--- src/rtl/seq_pkg.sv ---
// seq_pkg: shared constants for the next-PC controller -- jump condition
// codes, sequencer FSM states and status-flag bit positions.
package seq_pkg;

    // Jump condition codes carried on jmp_cond; 10..15 are reserved and never taken.
    localparam logic [3:0] JC_NONE = 4'd0;
    localparam logic [3:0] JC_JMP  = 4'd1;
    localparam logic [3:0] JC_JEQ  = 4'd2;
    localparam logic [3:0] JC_JNE  = 4'd3;
    localparam logic [3:0] JC_JGT  = 4'd4;
    localparam logic [3:0] JC_JLT  = 4'd5;
    localparam logic [3:0] JC_JGE  = 4'd6;
    localparam logic [3:0] JC_JLE  = 4'd7;
    localparam logic [3:0] JC_JCR  = 4'd8;
    localparam logic [3:0] JC_JOV  = 4'd9;

    // Sequencer states: HALTED and FAULT are only left through reset.
    typedef enum logic [1:0] {
        ST_RUN    = 2'd0,
        ST_HALTED = 2'd1,
        ST_FAULT  = 2'd2
    } state_t;

    // Bit positions inside the {Z,N,C,V} status register.
    localparam int F_Z = 3;
    localparam int F_N = 2;
    localparam int F_C = 1;
    localparam int F_V = 0;

endpackage

--- src/rtl/pc_sequencer_ret_stack.sv ---
// ret_stack: LIFO of return addresses. sp counts occupancy (0..DEPTH); the
// storage index is sp modulo DEPTH, so an overflowing push overwrites the
// oldest entry and an underflowing pop reads a stale one. Callers that must
// not wrap simply withhold push/pop when full/empty.
module ret_stack
    import seq_pkg::*;
#(
    parameter int AW    = 8,
    parameter int DEPTH = 8
) (
    input  logic                     clk,
    input  logic                     rst,
    input  logic                     push,
    input  logic                     pop,
    input  logic [AW-1:0]            din,
    output logic [AW-1:0]            dout,
    output logic [$clog2(DEPTH):0]   sp,
    output logic                     full,
    output logic                     empty
);

    localparam int IW  = $clog2(DEPTH);
    localparam int SPW = IW + 1;

    logic [AW-1:0] mem [DEPTH];
    logic [IW-1:0] wr_idx;
    logic [IW-1:0] rd_idx;

    assign wr_idx = sp[IW-1:0];
    assign rd_idx = wr_idx - 1'b1;
    assign full   = (sp == SPW'(DEPTH));
    assign empty  = (sp == '0);
    // Read is combinational so a RET completes in a single cycle.
    assign dout   = mem[rd_idx];

    // Store the return address at the current top-of-stack slot.
    always_ff @(posedge clk) begin
        if (push && !pop) begin
            mem[wr_idx] <= din;
        end
    end

    // Occupancy counter; wraps modulo DEPTH on overflow/underflow.
    always_ff @(posedge clk or posedge rst) begin
        if (rst) begin
            sp <= '0;
        end else if (pop) begin
            sp <= empty ? SPW'(DEPTH - 1) : sp - 1'b1;
        end else if (push) begin
            sp <= full ? SPW'(1) : sp + 1'b1;
        end
    end

endmodule

--- src/rtl/pc_sequencer.sv ---
// pc_sequencer: owns the program counter, the {Z,N,C,V} status register,
// conditional/unconditional jumps and the CALL/RET return stack.
// Optional feature: define PC_STACK_GUARD_EN to trap stack overflow/underflow
// (sticky stack_err, transfer suppressed, FSM -> FAULT). Without it the stack
// pointer wraps and stack_err stays 0.
module pc_sequencer
    import seq_pkg::*;
#(
    parameter int AW          = 8,
    parameter int STACK_DEPTH = 8
) (
    input  logic                           clk,
    input  logic                           rst,
    input  logic                           stall,
    input  logic                           halt,
    input  logic                           flag_we,
    input  logic                           alu_z,
    input  logic                           alu_n,
    input  logic                           alu_c,
    input  logic                           alu_v,
    input  logic [3:0]                     jmp_cond,
    input  logic [AW-1:0]                  jmp_target,
    input  logic                           call,
    input  logic                           ret,
    output logic [AW-1:0]                  pc,
    output logic [3:0]                     flags,
    output logic [$clog2(STACK_DEPTH):0]   sp,
    output logic                           halted,
    output logic                           stack_err
);

    // Jump decision from the registered flags; reserved codes fall to default.
    function automatic logic cond_taken(input logic [3:0] jc, input logic [3:0] f);
        logic t;
        t = 1'b0;
        case (jc)
            JC_JMP:  t = 1'b1;
            JC_JEQ:  t = f[F_Z];
            JC_JNE:  t = !f[F_Z];
            JC_JGT:  t = !f[F_N] && !f[F_Z];
            JC_JLT:  t = f[F_N];
            JC_JGE:  t = !f[F_N];
            JC_JLE:  t = f[F_N] || f[F_Z];
            JC_JCR:  t = f[F_C];
            JC_JOV:  t = f[F_V];
            default: t = 1'b0;
        endcase
        return t;
    endfunction

    state_t        state_reg;
    logic [AW-1:0] pc_inc;
    logic [AW-1:0] stack_top;
    logic          stack_full;
    logic          stack_empty;
    logic          advance;
    logic          guard_err;
    logic          push;
    logic          pop;

    assign pc_inc  = pc + 1'b1;
    // A control transfer can happen only when running, not stalled and not halting.
    assign advance = (state_reg == ST_RUN) && !stall && !halt;

`ifdef PC_STACK_GUARD_EN
    // RET on an empty stack, or a CALL (not overridden by RET) on a full one.
    assign guard_err = advance && ((ret && stack_empty) || (call && !ret && stack_full));
`else
    assign guard_err = 1'b0;
    logic unused_stack_status;
    assign unused_stack_status = stack_full ^ stack_empty;
`endif

    assign pop  = advance && ret && !guard_err;
    assign push = advance && call && !ret && !guard_err;

    ret_stack #(
        .AW    (AW),
        .DEPTH (STACK_DEPTH)
    ) u_ret_stack (
        .clk   (clk),
        .rst   (rst),
        .push  (push),
        .pop   (pop),
        .din   (pc_inc),
        .dout  (stack_top),
        .sp    (sp),
        .full  (stack_full),
        .empty (stack_empty)
    );

    // Sequencer FSM with registered pc, flags, halted and stack_err.
    always_ff @(posedge clk or posedge rst) begin
        if (rst) begin
            state_reg <= ST_RUN;
            pc        <= '0;
            flags     <= 4'h0;
            halted    <= 1'b0;
            stack_err <= 1'b0;
        end else if (state_reg == ST_RUN) begin
            // Flags load even while stalled; jumps this cycle still see the old value.
            if (flag_we) begin
                flags <= {alu_z, alu_n, alu_c, alu_v};
            end
            if (halt) begin
                state_reg <= ST_HALTED;
                halted    <= 1'b1;
            end else if (!stall) begin
                if (guard_err) begin
                    state_reg <= ST_FAULT;
                    halted    <= 1'b1;
                    stack_err <= 1'b1;
                end else if (ret) begin
                    pc <= stack_top;
                end else if (call) begin
                    pc <= jmp_target;
                end else if (cond_taken(jmp_cond, flags)) begin
                    pc <= jmp_target;
                end else begin
                    pc <= pc_inc;
                end
            end
        end
    end

endmodule
--- config.mk ---
export PLATFORM = asap7
export DESIGN_NAME = pc_sequencer
export DESIGN_NICKNAME = d
export VERILOG_FILES = /design/src/rtl/seq_pkg.sv /design/src/rtl/pc_sequencer_ret_stack.sv /design/src/rtl/pc_sequencer.sv
export SDC_FILE = /design/constraint.sdc
export NUM_CORES = 1
export LEC_CHECK = 0
export ABC_AREA = 1
export BUFFER_PORTS_ARGS = -buffer_cell BUFx2_ASAP7_75t_R
export CORE_UTILIZATION = 25
export CORNER = WC
export DETAILED_ROUTE_END_ITERATION = 6
export GPL_ROUTABILITY_DRIVEN = 0
export HOLD_SLACK_MARGIN = 10.0
export PLACE_DENSITY = 0.51
export RECOVER_POWER = 25
export SLEW_MARGIN = 30
export SYNTH_ARGS = -nofsm -noshare
export SYNTH_HDL_FRONTEND = slang
export SYNTH_SLANG_ARGS = --single-unit
--- constraint.sdc ---
# times in ps, capacitances in fF
create_clock -name clk -period 750 [get_ports clk]
set_input_delay 0 -clock clk [delete_from_list [all_inputs] [get_ports clk]]
set_output_delay 0 -clock clk [all_outputs]
set_load 2 [all_outputs]
* Word level (Yosys, flattened, before mapping)
Memories as Yosys holds them, arrays and structs flattened.
Index checks and enable logic that the tools add are counted.
** Word-level totals
- Bits in registers :: 19
- Bits in writable memories :: 64
- Input port bits :: 23
- Output and inout port bits :: 18
- Logic and storage cells :: 59
- Memories :: 1
** Cells by class
- Add/sub/neg operators :: 4
- Eq/ne operators :: 10
- Multiplexer cells :: 17
- Bitwise gates (word level) :: 2
- Reductions and logical operators :: 20
** Memory list
- u_ret_stack.mem :: depth 8, width 8, read ports 1, clocked after memory_dff 0, wr ports 1, line pc_sequencer_ret_stack.sv:25 : logic [AW-1:0] mem [DEPTH];
** Operators with widths (number)
- 8-bit 2-to-1 mux :: 3
- 4-bit by 3-bit equality test with 1-bit output (second input constant) :: 4
- 4-bit 2-to-1 mux :: 4
- 4-bit equality test (second input constant) :: 3
- 1-bit case mux with 9 select lines :: 1
- 8-bit by 1-bit adder with 8-bit output (second input constant) :: 1
- 4-bit by 2-bit equality test with 1-bit output (second input constant) :: 2
- 1-bit 2-to-1 mux :: 8
- 1-bit logical AND :: 7
- 1-bit zero test :: 6
- 4-bit by 1-bit adder with 4-bit output (second input constant) :: 1
- 4-bit by 1-bit equality test with 1-bit output (second input constant) :: 1
- 4-bit zero test :: 1
- 2-bit AND reduction :: 2
- 4-bit by 1-bit subtractor with 4-bit output (second input constant) :: 1
- 3-bit AND reduction :: 1
- 3-bit by 1-bit subtractor with 3-bit output (second input constant) :: 1
- 2-bit zero test :: 1
- 2-bit 2-to-1 mux :: 1
- 1-bit NOT :: 2
- 2-bit nonzero test :: 1
- 1-bit logical OR :: 1

* Depth between registers and ports, before layout
Gate-level depths: netlist of the first run.
- Depth in word-level cells :: 11
- Gate-level depth with buffers :: 10
- Mapped depth without buffers :: 8

* Cells and area by module
From an unflattened synthesis of the first run, not the netlist that was laid out.
** Second synthesis, totals
- Cells, all modules :: 613
- Area total of the unflattened synthesis :: 77.361 um^2
** Modules (own cells, without submodules)
- ret_stack :: times used 1, cells an instance 486, area each 60.944 um^2, sequential area each 20.179 um^2
- pc_sequencer :: times used 1, cells an instance 127, area each 16.417 um^2, sequential area each 4.928 um^2

* Worst setup path before layout of the first run
OpenSTA, ideal clock, no wires.
- Path kind :: reg2reg
- Start point :: register u_ret_stack.sp[1]
- End point :: register pc[1]
- Library setup time :: 37.0 ps
- Arrival :: 377.6 ps
- Data required time :: 713.0 ps
- Path slack :: 335.5 ps
- Cell stages (with the launch flop) :: 9
- Path buffers :: 1
- Cells stage by stage :: DFFASRHQNx1 NOR2x2 INVx1 BUFx4f OAI22x1 NOR2x1 AOI21x1 AOI21x1 AOI21x1
** On the way
- Word-level cells in the longest chain between the ends :: 3
** Ends and longest elaborated chain
- start, declared :: line pc_sequencer_ret_stack.sv:17 : output logic [$clog2(DEPTH):0] sp,
- start signal, assigned :: line pc_sequencer_ret_stack.sv:48 : sp <= empty ? SPW'(DEPTH - 1) : sp - 1'b1;
- start signal, assigned :: line pc_sequencer_ret_stack.sv:50 : sp <= full ? SPW'(1) : sp + 1'b1;
- 3-bit by 1-bit subtractor with 3-bit output :: line pc_sequencer_ret_stack.sv:30 : assign rd_idx = wr_idx - 1'b1;
- memory 8 x 8 bit
- 8-bit 2-to-1 mux :: line pc_sequencer.sv:113 : end else if (ret) begin
- end signal, assigned :: line pc_sequencer.sv:114 : pc <= stack_top;
- end signal, assigned :: line pc_sequencer.sv:116 : pc <= jmp_target;
- end signal, assigned :: line pc_sequencer.sv:118 : pc <= jmp_target;
- end, declared :: line pc_sequencer.sv:25 : output logic [AW-1:0] pc,
Every way passes these cells.
A chain may end at the register's enable or synchronous reset.

* Worst setup path in the final report of the first run
- Start point :: register u_ret_stack.sp[0]
- End point :: register pc[3]
The elaborated chain is that of the path after synthesis.

==> flow_summary.json, run 1 <==
{
  "status": "completed",
  "n_fill_cell": 1147,
  "cp.required_ps": 843,
  "slew_viol_final": 0,
  "tightest_slew_ps": 208.6,
  "clk_latency_ps": 95,
  "nets": 638,
  "drt_iter0_markers": 127,
  "synth-seq-cells": 81,
  "yosys_warnings": 1,
  "grt_max_degree": 18,
  "timing.rr.start": "u_ret_stack.sp[0]",
  "syn_inst": 483,
  "ios": 41,
  "ys_seq_area_share_pct": 39.78,
  "antennaDiodeCount": 0,
  "max_slew_margin_pct": 34.82,
  "hold_viol": 0,
  "whs_path_depth": 6,
  "clkPwrFrac_pct": 36.0,
  "fp.dieW_um": 17.89,
  "synth.top_cell.area_share_pct": 29.57,
  "vias": 4526,
  "cts_tree": "built",
  "critPathLaunch": "u_ret_stack.sp[0]",
  "area_growth_pct": 18.73,
  "worstHoldPathType": "primary input to register",
  "fin_util_pct": 30.25,
  "p_sw_uw": 43.33,
  "hold_path_end": "pc[5]",
  "wl_per_cell_um": 1.871,
  "clockRootBuffer": "BUFx4",
  "cts_buffer_depth": 2,
  "m4WireLength_um": 77,
  "crit_type": "register to register",
  "rsz0062_at_grt": "false",
  "wl_m3_um": 679,
  "p_int_uw": 118.3,
  "fp-row-count": 58,
  "antenna_left": 0,
  "setup_viol": 0,
  "r2r_end": "pc[3]",
  "firstDrtPassIters": 3,
  "grt_pass1_vias": 4264,
  "coreArea_um2": 247.8,
  "leakagePower_nw": 967.2,
  "p_per_area_nw_per_um2": 2169,
  "drv_cap": 0,
  "avgSynthCellArea_um2": 0.1307,
  "numClockSinks": 81,
  "start_util_pct": 25.47,
  "crit_arrival_ps": 635,
  "grtUsageTotal_pct": 5.315,
  "drive_above_1_share_pct": 30.48,
  "gr-total-overflow": 0,
  "fmax_mhz": 1845,
  "total_power_uw": 162.6,
  "worstHoldStart": "stall",
  "rrSetupSlack_ps": 208,
  "swShare_pct": 26.65,
  "min_period_ps": 542.0,
  "finClkSkew_ps": 6.512,
  "wl_m2_um": 580,
  "cts_htree_levels": 3,
  "io_buffers": 39,
  "vias_per_cell": 6.149,
  "place.detailed.hpwl_um": 981.7,
  "grt_pass1_wl_um": 2158,
  "finalCritPeriodShare_pct": 72.27,
  "die_h_um": 17.89,
  "synth.distinct_cells": 37,
  "yosys.area.top_type": "DFFHQNx1",
  "die-area_um2": 320.0,
  "drc_errors": 0,
  "crit_fanout": 8,
  "pwr-share-comb_pct": 8.0,
  "syn-cell-area_um2": 63.12,
  "start_kind": "register",
  "clk_pin_slew_ps": 41,
  "setup_tns_ps": 0,
  "wl_um": 1377,
  "synth_area_leaders": "DFFHQNx1 30%, NOR2x1 13%, DFFASRHQNx1 10%",
  "r2r_cells": 9,
  "numCtsBuffers": 9,
  "worst_setup_path_end_kind": "register",
  "max-vdd-ir-drop_mv": 0.9178,
  "seq_power_share_pct": 55.9
}
==> power groups by stage <==
stage / Combinational, mW / Clock (mW) / Sequential (mW)
6_report: 0.0131 / 0.0586 / 0.0909
5_1_grt: 0.0138 / 0.0629 / 0.0908
4_1_cts: 0.0129 / 0.0599 / 0.0909
3_5_place_dp: 0.00865 / 0 / 0.0947
3_3_place_gp: 0.00800 / 0 / 0.0947
2_1_floorplan: 0.00608 / 0 / 0.0947
==> routing by layer <==
layer	track usage (%)	part of all wire, %	up-vias
M1	-	-	1810
M2	12.12	42	2513
M3	10.63	49	168
M4	1.607	5.6	35
M5	1.561	2.8	0
M6	0	0	0
M7	0	0	-
==> state kept, by name, summed over array words and instances (netlist names) <==
name and count:
u_ret_stack.mem 64, pc 8, flags 4, u_ret_stack.sp 4, halted 1
==> how the worst max path moves through the flow <==
stage	slack, ps	endpoint
5_1_grt	194	u_ret_stack.mem[6][6]
6_report	208	pc[3]
3_3_place_gp	224	u_ret_stack.sp[3]
3_5_place_dp	217	u_ret_stack.sp[3]
2_1_floorplan	335	pc[1]
4_1_cts	212	u_ret_stack.sp[3]
==> cell type report <==
| class | count | area, µm² | area share, % |
|---|---|---|---|
| flip-flops and latches | 81 | 25.11 | 33.50 |
| well taps | 116 | 3.383 | 4.514 |
| clock inverters | 6 | 0.5249 | 0.7004 |
| tie cells | 18 | 0.7873 | 1.051 |
| inverters | 75 | 3.397 | 4.533 |
| repair buffers | 132 | 10.19 | 13.60 |
| multi-input cells | 298 | 30.56 | 40.78 |
| clock buffers | 10 | 0.9914 | 1.323 |
==> kinds of logic (layout without fill, tap and decap cells) <==
family	after synthesis	after routing	synth area share, %
AOI/OAI and AO/OA	153	153	26.45
xor gates and xnor gates	7	7	1.779
buffers and inverters	102	223	11.67
other	2	18	0.1386
and+or+nand+nor	138	138	20.19
DFF	81	81	39.78
==> worst max-delay path, stage by stage, from the launching register on <==
cell         delay [ps]
DFFASRHQNx1         138
NOR2x2               56
INVx1                86
BUFx2                84
OAI22x1              33
NOR2x1               34
AOI21x1              21
AOI21x1              29
AOI21x1              24
BUFx2                33
==> layout by cell type (no fill, tap or decap), types with 2 or more instances in the layout <==
master | netlist | layout
BUFx3 | 5 | 9
TIEHIx1 | 1 | 17
OAI21x1 | 13 | 13
NOR2x1 | 93 | 93
AND3x1 | 13 | 13
AO22x1 | 14 | 14
AO32x1 | 2 | 2
BUFx4 | 0 | 9
OAI22x1 | 12 | 12
BUFx4f | 1 | 5
AOI21x1 | 35 | 35
OA22x2 | 2 | 2
INVx3 | 0 | 3
BUFx2 | 7 | 116
AO21x2 | 11 | 11
INVx5 | 0 | 3
OR3x1 | 7 | 7
NAND3x1 | 4 | 4
BUFx6f | 7 | 3
INVx2 | 8 | 5
XOR2x2 | 7 | 7
AND2x2 | 6 | 6
NOR2x2 | 3 | 3
DFFASRHQNx1 | 17 | 17
INVx1 | 66 | 69
OA21x2 | 2 | 2
AO21x1 | 59 | 59
DFFHQNx1 | 64 | 64
NAND2x1 | 7 | 7
==> metrics by stage <==
step	hold WS, ps	setup WS [ps]	std cells	area (µm²)
after detailed placement	31.60	217.3	634	66.86
final	15.48	208.0	736	74.94
after global routing	10.30	194.0	736	74.94
after CTS	10.02	211.8	724	73.77
after floorplan	1.227	335.5	499	63.82
after global placement	30.49	223.7	629	66.27
==> repair_timing <==
item                                   CTS  global route
endpoints found under the hold margin   31             0
resized for setup                        0             0
hold buffers                            74             0
setup buffers                            0             0
==> synth_stat cells, drive strengths merged <==
cell and instances:
NOR2 96, INV 75, AO21 70, DFFHQN 64, AOI21 35, BUF 27, DFFASRHQN 17, AND3 14
AO22 14, OAI21 13, OAI22 12, NAND2 8, AND2 7, OR3 7, XOR2 7, NAND3 4
AO32 2, OA21 2, OA22 2, AO221 1, AOI221 1, AOI22 1, NOR3 1, OR2 1
TIEHI 1, TIELO 1
(Power assumes the default switching activity.)
==> run 2: changes to the inputs <==
- PLACE_DENSITY: 0.51 -> 0.53
- clock period: 750 -> 440 ps (I/O delays scaled with it)
==> run 2 against run 1 <==
Against the previous run: total power rose by 75%; setup slack got worse by 190 ps; clock skew increased by 2.2 ps; sequential power rose by 71%; die area stayed put; utilization increased by 0.059 points; sequential cell count unchanged; hold slack improved by 3.9 ps; final area rose by 0.19%; combinational power rose by 56%; critical path type unchanged.
==> flow_summary.json, run 2 (synthesized netlist as in run 1, its figures left out) <==
{
  "status": "completed",
  "drt_iter0_markers": 61,
  "max_slew_margin_pct": 51.03,
  "worst_setup_path_end_kind": "register",
  "setup_viol": 0,
  "area_growth_pct": 18.96,
  "vias": 4416,
  "largest_register": "u_ret_stack.mem",
  "antenna_left": 0,
  "largest_reg_flops": 64,
  "numClockSinks": 81,
  "gr-total-overflow": 0,
  "nets": 631,
  "leakagePower_nw": 953.9,
  "drc_errors": 0,
  "setup_tns_ps": 0,
  "worstHoldPathType": "primary input to register",
  "placed_cell_area_um2": 67.93,
  "clk_pin_slew_ps": 42,
  "start_util_pct": 25.47,
  "stdcell_area_um2": 75.09,
  "cts_buffer_depth": 2,
  "min_period_ps": 419.1,
  "timing.rr.start": "flags[3]",
  "m4WireLength_um": 68,
  "cp.required_ps": 506,
  "wl_m3_um": 659,
  "fin_util_pct": 30.30,
  "die-area_um2": 320.0,
  "clockRootBuffer": "BUFx4",
  "finalCritPeriodShare_pct": 95.26,
  "drive_above_1_share_pct": 29.85,
  "rsz0062_at_grt": "false",
  "firstDrtPassIters": 3,
  "p_per_area_nw_per_um2": 3788,
  "slew_viol_final": 0,
  "coreArea_um2": 247.8,
  "total_power_uw": 284.4,
  "wl_per_cell_um": 1.827,
  "fp.dieW_um": 17.89,
  "critPathLaunch": "flags[3]",
  "drv_cap": 0,
  "clk_latency_ps": 99,
  "max-vdd-ir-drop_mv": 1.298,
  "ios": 41,
  "place.detailed.hpwl_um": 939.6,
  "worstHoldStart": "stall",
  "highest_layer": "M5",
  "numCtsBuffers": 9,
  "rrSetupSlack_ps": 21,
  "antennaDiodeCount": 0,
  "finClkSkew_ps": 8.712,
  "top_regs": "u_ret_stack.mem (64), pc (8)",
  "vias_per_cell": 6.058,
  "start_kind": "register",
  "tightest_slew_ps": 156.7,
  "grtUsageTotal_pct": 5.178,
  "crit_fanout": 16,
  "cts_htree_levels": 3,
  "grt_pass1_vias": 4276,
  "wl_um": 1332,
  "fmax_mhz": 2386,
  "fp-row-count": 58,
  "layout_common_cells": "110 x BUFx2, 93 x NOR2x1, 68 x INVx1",
  "grt_pass1_wl_um": 2110,
  "crit_arrival_ps": 485,
  "layout_commonest_cell": "BUFx2",
  "cts_tree": "built",
  "grt_max_degree": 18,
  "crit_type": "register to register",
  "wl_m2_um": 557,
  "postCtsResizedCells": 0,
  "io_buffers": 39,
  "die_h_um": 17.89,
  "hold_viol": 0
}
[run 2: changes by cell type in the layout (fill, tap and decap cells not counted)]
cell and delta:
INVx5 -2, BUFx5 +1, BUFx3 +2, CKINVDCx6p67 +2, BUFx2 -6, CKINVDCx5p33 +1
INVx6 +1, BUFx4f -5, INVx2 +1, INVx3 -1, INVx1 -1
[run 2: critical path, cell delays in order (launching register included)]
cell and delay (ps):
DFFASRHQNx1 115, INVx2 28, NAND2x1 24, NAND3x1 20, AOI21x1 24, OAI21x1 18, BUFx3 57, AOI21x1 26
BUFx2 35, OAI21x1 17, AOI21x1 22
[run 2: cell type report]
| class | count | area, µm² |
|---|---|---|
| repair buffers | 125 | 9.535 |
| clock buffers | 9 | 0.9185 |
| inverters | 75 | 3.412 |
| well taps | 116 | 3.383 |
| multi-input cells | 298 | 30.56 |
| tie cells | 18 | 0.7873 |
| flip-flops and latches | 81 | 25.11 |
| fillers | 1126 | 172.7 |
| clock inverters | 7 | 1.385 |
[run 2: final timing paths]
| kind | cells after the start | end |
|---|---|---|
| worst max-delay path | 10 | pc[3] |
| worst min-delay path | 7 | pc[2] |
| worst max register to register | 10 | pc[3] |
| worst min register to register | 2 | u_ret_stack.mem[2][2] |
| max in group asynchronous | 6 | flags[1] |
| min in group asynchronous | 6 | pc[4] |
[run 2: repair_timing]
| item | 4_1_cts | 5_1_grt |
|---|---|---|
| hold buffers | 62 | 0 |
| endpoints found under the hold margin | 32 | 0 |
| setup endpoints to repair | 0 | 8 |
| setup buffers | 0 | 3 |
[run 2: report_power, final]
part	internal, mW	total (mW)	leakage (nW)	switching [mW]
clock network	0.0381	0.109	27.5	0.0712
logic	0.00951	0.0204	679	0.0102
registers	0.154	0.155	247	0
[run 2: per-layer routing]
| layer | vias up | GRT usage [%] |
|---|---|---|
| M1 | 1796 | - |
| M2 | 2415 | 11.78 |
| M3 | 164 | 10.44 |
| M4 | 41 | 1.108 |
| M5 | 0 | 1.900 |
| M6 | 0 | 0 |
| M7 | - | 0 |
[run 2: through the flow]
step	std cells	hold WS (ps)	worst slack, ps
after floorplan	499	1.227	25.47
after global placement	648	32.41	14.33
after detailed placement	648	32.23	14.56
after CTS	726	15.76	7.333
after global routing	729	16.65	3.358
final	729	19.40	20.87
==> run 3: changes to the inputs <==
- CORE_ASPECT_RATIO: not set -> 0.5
==> run 3 against run 2 <==
Against the previous run: count of clock-buffer cells in the layout rose by 6; sequential power about the same; clock power rose by 57%; total power grew 21%; utilization decreased by 0.79 points; critical endpoint is now pc[1]; clock skew shrank 4.2 ps; die area is 1.2% higher; first-iteration DRC count rose by 13%; setup slack lost 5.3 ps; sequential cell count unchanged; critical path type unchanged; combinational power decreased by 15%; non-clock buffer count down 24.
==> flow_summary.json, run 3 (synthesized netlist as in run 1, its figures left out) <==
{
  "setup_viol": 0,
  "slew_viol_final": 0,
  "wl_per_cell_um": 1.961,
  "numClockSinks": 81,
  "numCtsBuffers": 9,
  "largest_register": "u_ret_stack.mem",
  "layout_commonest_cell": "NOR2x1",
  "wl_um": 1316,
  "layout_common_cells": "93 x NOR2x1, 88 x BUFx2, 69 x INVx1",
  "start_kind": "register",
  "leakagePower_nw": 963.7,
  "fp-row-count": 41,
  "grt_pass1_wl_um": 2075,
  "rrSetupSlack_ps": 16,
  "vias_per_cell": 6.523,
  "clockRootBuffer": "BUFx8",
  "hold_path_end": "pc[7]",
  "crit_arrival_ps": 492,
  "setup_tns_ps": 0,
  "worstHoldPathType": "primary input to register",
  "antenna_left": 0,
  "die_h_um": 13.24,
  "gr-total-overflow": 0,
  "drive_above_1_share_pct": 26.83,
  "start_util_pct": 25.44,
  "ios": 41,
  "cts_tree": "built",
  "cp.required_ps": 508,
  "fmax_mhz": 2356,
  "cts_buffer_depth": 2,
  "finClkSkew_ps": 4.526,
  "grt_pass1_vias": 4100,
  "max-vdd-ir-drop_mv": 2.074,
  "finalCritPeriodShare_pct": 96.46,
  "vias": 4377,
  "antennaDiodeCount": 0,
  "tightest_slew_ps": 167.8,
  "drv_cap": 0,
  "crit_type": "register to register",
  "hold_viol": 0,
  "status": "completed",
  "drc_errors": 0,
  "grtUsageTotal_pct": 5.080,
  "placed_cell_area_um2": 67.35,
  "r2r_cells": 8,
  "place_inst": 616,
  "instances_no_fill": 671,
  "timing.rr.start": "u_ret_stack.sp[1]",
  "area_growth_pct": 16.01,
  "layout_setup_ws_ps": 15.58,
  "p_per_area_nw_per_um2": 4697,
  "worstHoldStart": "jmp_target[7]",
  "min_period_ps": 424.4,
  "whs_path_depth": 6,
  "clk_pin_slew_ps": 25,
  "clk_latency_ps": 77,
  "drt_iter0_markers": 69,
  "cts_htree_levels": 3,
  "firstDrtPassIters": 3,
  "max_slew_margin_pct": 47.55,
  "top_regs": "u_ret_stack.mem (64), pc (8)",
  "r2r_end": "pc[1]",
  "coreArea_um2": 248.1,
  "rsz0062_at_grt": "false",
  "pre_cts_ws_ps": 14.70,
  "worst_setup_path_end_kind": "register",
  "fp.dieW_um": 24.47,
  "crit_fanout": 5,
  "io_buffers": 39,
  "grt_max_degree": 18,
  "largest_reg_flops": 64,
  "nets": 607,
  "die-area_um2": 323.9,
  "stdcell_area_um2": 73.22,
  "place.detailed.hpwl_um": 921
}
-- run 3: changes by cell type in the layout (fill, tap and decap cells not counted), moves of 2 or more --
cell | previous run | this run
BUFx2 | 110 | 88
BUFx3 | 11 | 8
BUFx5 | 1 | 3
INVx3 | 2 | 0
CKINVDCx6p67 | 2 | 0
BUFx4 | 9 | 0
BUFx8 | 0 | 10
BUFx24 | 0 | 2
-- run 3: metrics by stage --
| step | util (%) | total power, mW | hold slack [ps] |
|---|---|---|---|
| floorplan | - | 0.1711 | 1.227 |
| global placement | 27.14 | 0.1751 | 30.66 |
| detailed placement | 27.15 | 0.1751 | 30.96 |
| CTS | 29.50 | 0.3465 | 11.04 |
| global route | 29.52 | 0.3533 | 12.96 |
| finish | 29.52 | 0.3439 | 10.57 |
-- run 3: worst max path at each step --
stage | start | endpoint | slack (ps) | cells after the start
3_5_place_dp | u_ret_stack.sp[1] | pc[0] | 15 | 8
6_report | u_ret_stack.sp[1] | pc[1] | 16 | 8
3_3_place_gp | u_ret_stack.sp[1] | pc[1] | 14 | 8
5_1_grt | u_ret_stack.sp[0] | u_ret_stack.mem[6][6] | 3 | 8
2_1_floorplan | u_ret_stack.sp[1] | pc[1] | 25 | 8
4_1_cts | u_ret_stack.sp[1] | pc[1] | 11 | 8
-- run 3: routing by layer --
metal | global-route usage [%] | wire length (µm)
M2 | 12.31 | 585
M3 | 9.727 | 614
M4 | 1.171 | 74
M5 | 1.646 | 42
M6 | 0 | 0
M7 | 0 | 0
-- run 3: layout make-up --
class / instances / area [µm²]
Tie cell: 18 / 0.7873
Timing Repair Buffer: 101 / 7.902
Inverter: 75 / 3.397
Multi-Input combinational cell: 298 / 30.56
Clock buffer: 15 / 2.974
Fill cell: 1138 / 174.9
Clock inverter: 1 / 0.1021
Sequential cell: 81 / 25.11
Tap cell: 82 / 2.391
-- run 3: repair_timing --
item | in CTS | in global routing
endpoints found under the hold margin | 30 | 0
hold buffers | 38 | 0
setup endpoints to repair | 0 | 4
resized for setup | 0 | 0
setup buffers | 0 | 1
-- run 3: worst max-delay path: stages, from the launching register on --
cell,delay [ps]
DFFASRHQNx1,97
BUFx2,51
AND2x2,46
NOR2x1,35
NOR2x2,30
BUFx2,49
OR3x1,53
AOI21x1,27
AOI21x1,25
-- run 3: where the power goes --
group          leakage (nW)  internal [mW]  switching (mW)
logic                   656        0.00743         0.00922
clock network          60.7          0.108          0.0626
registers               247          0.156               0
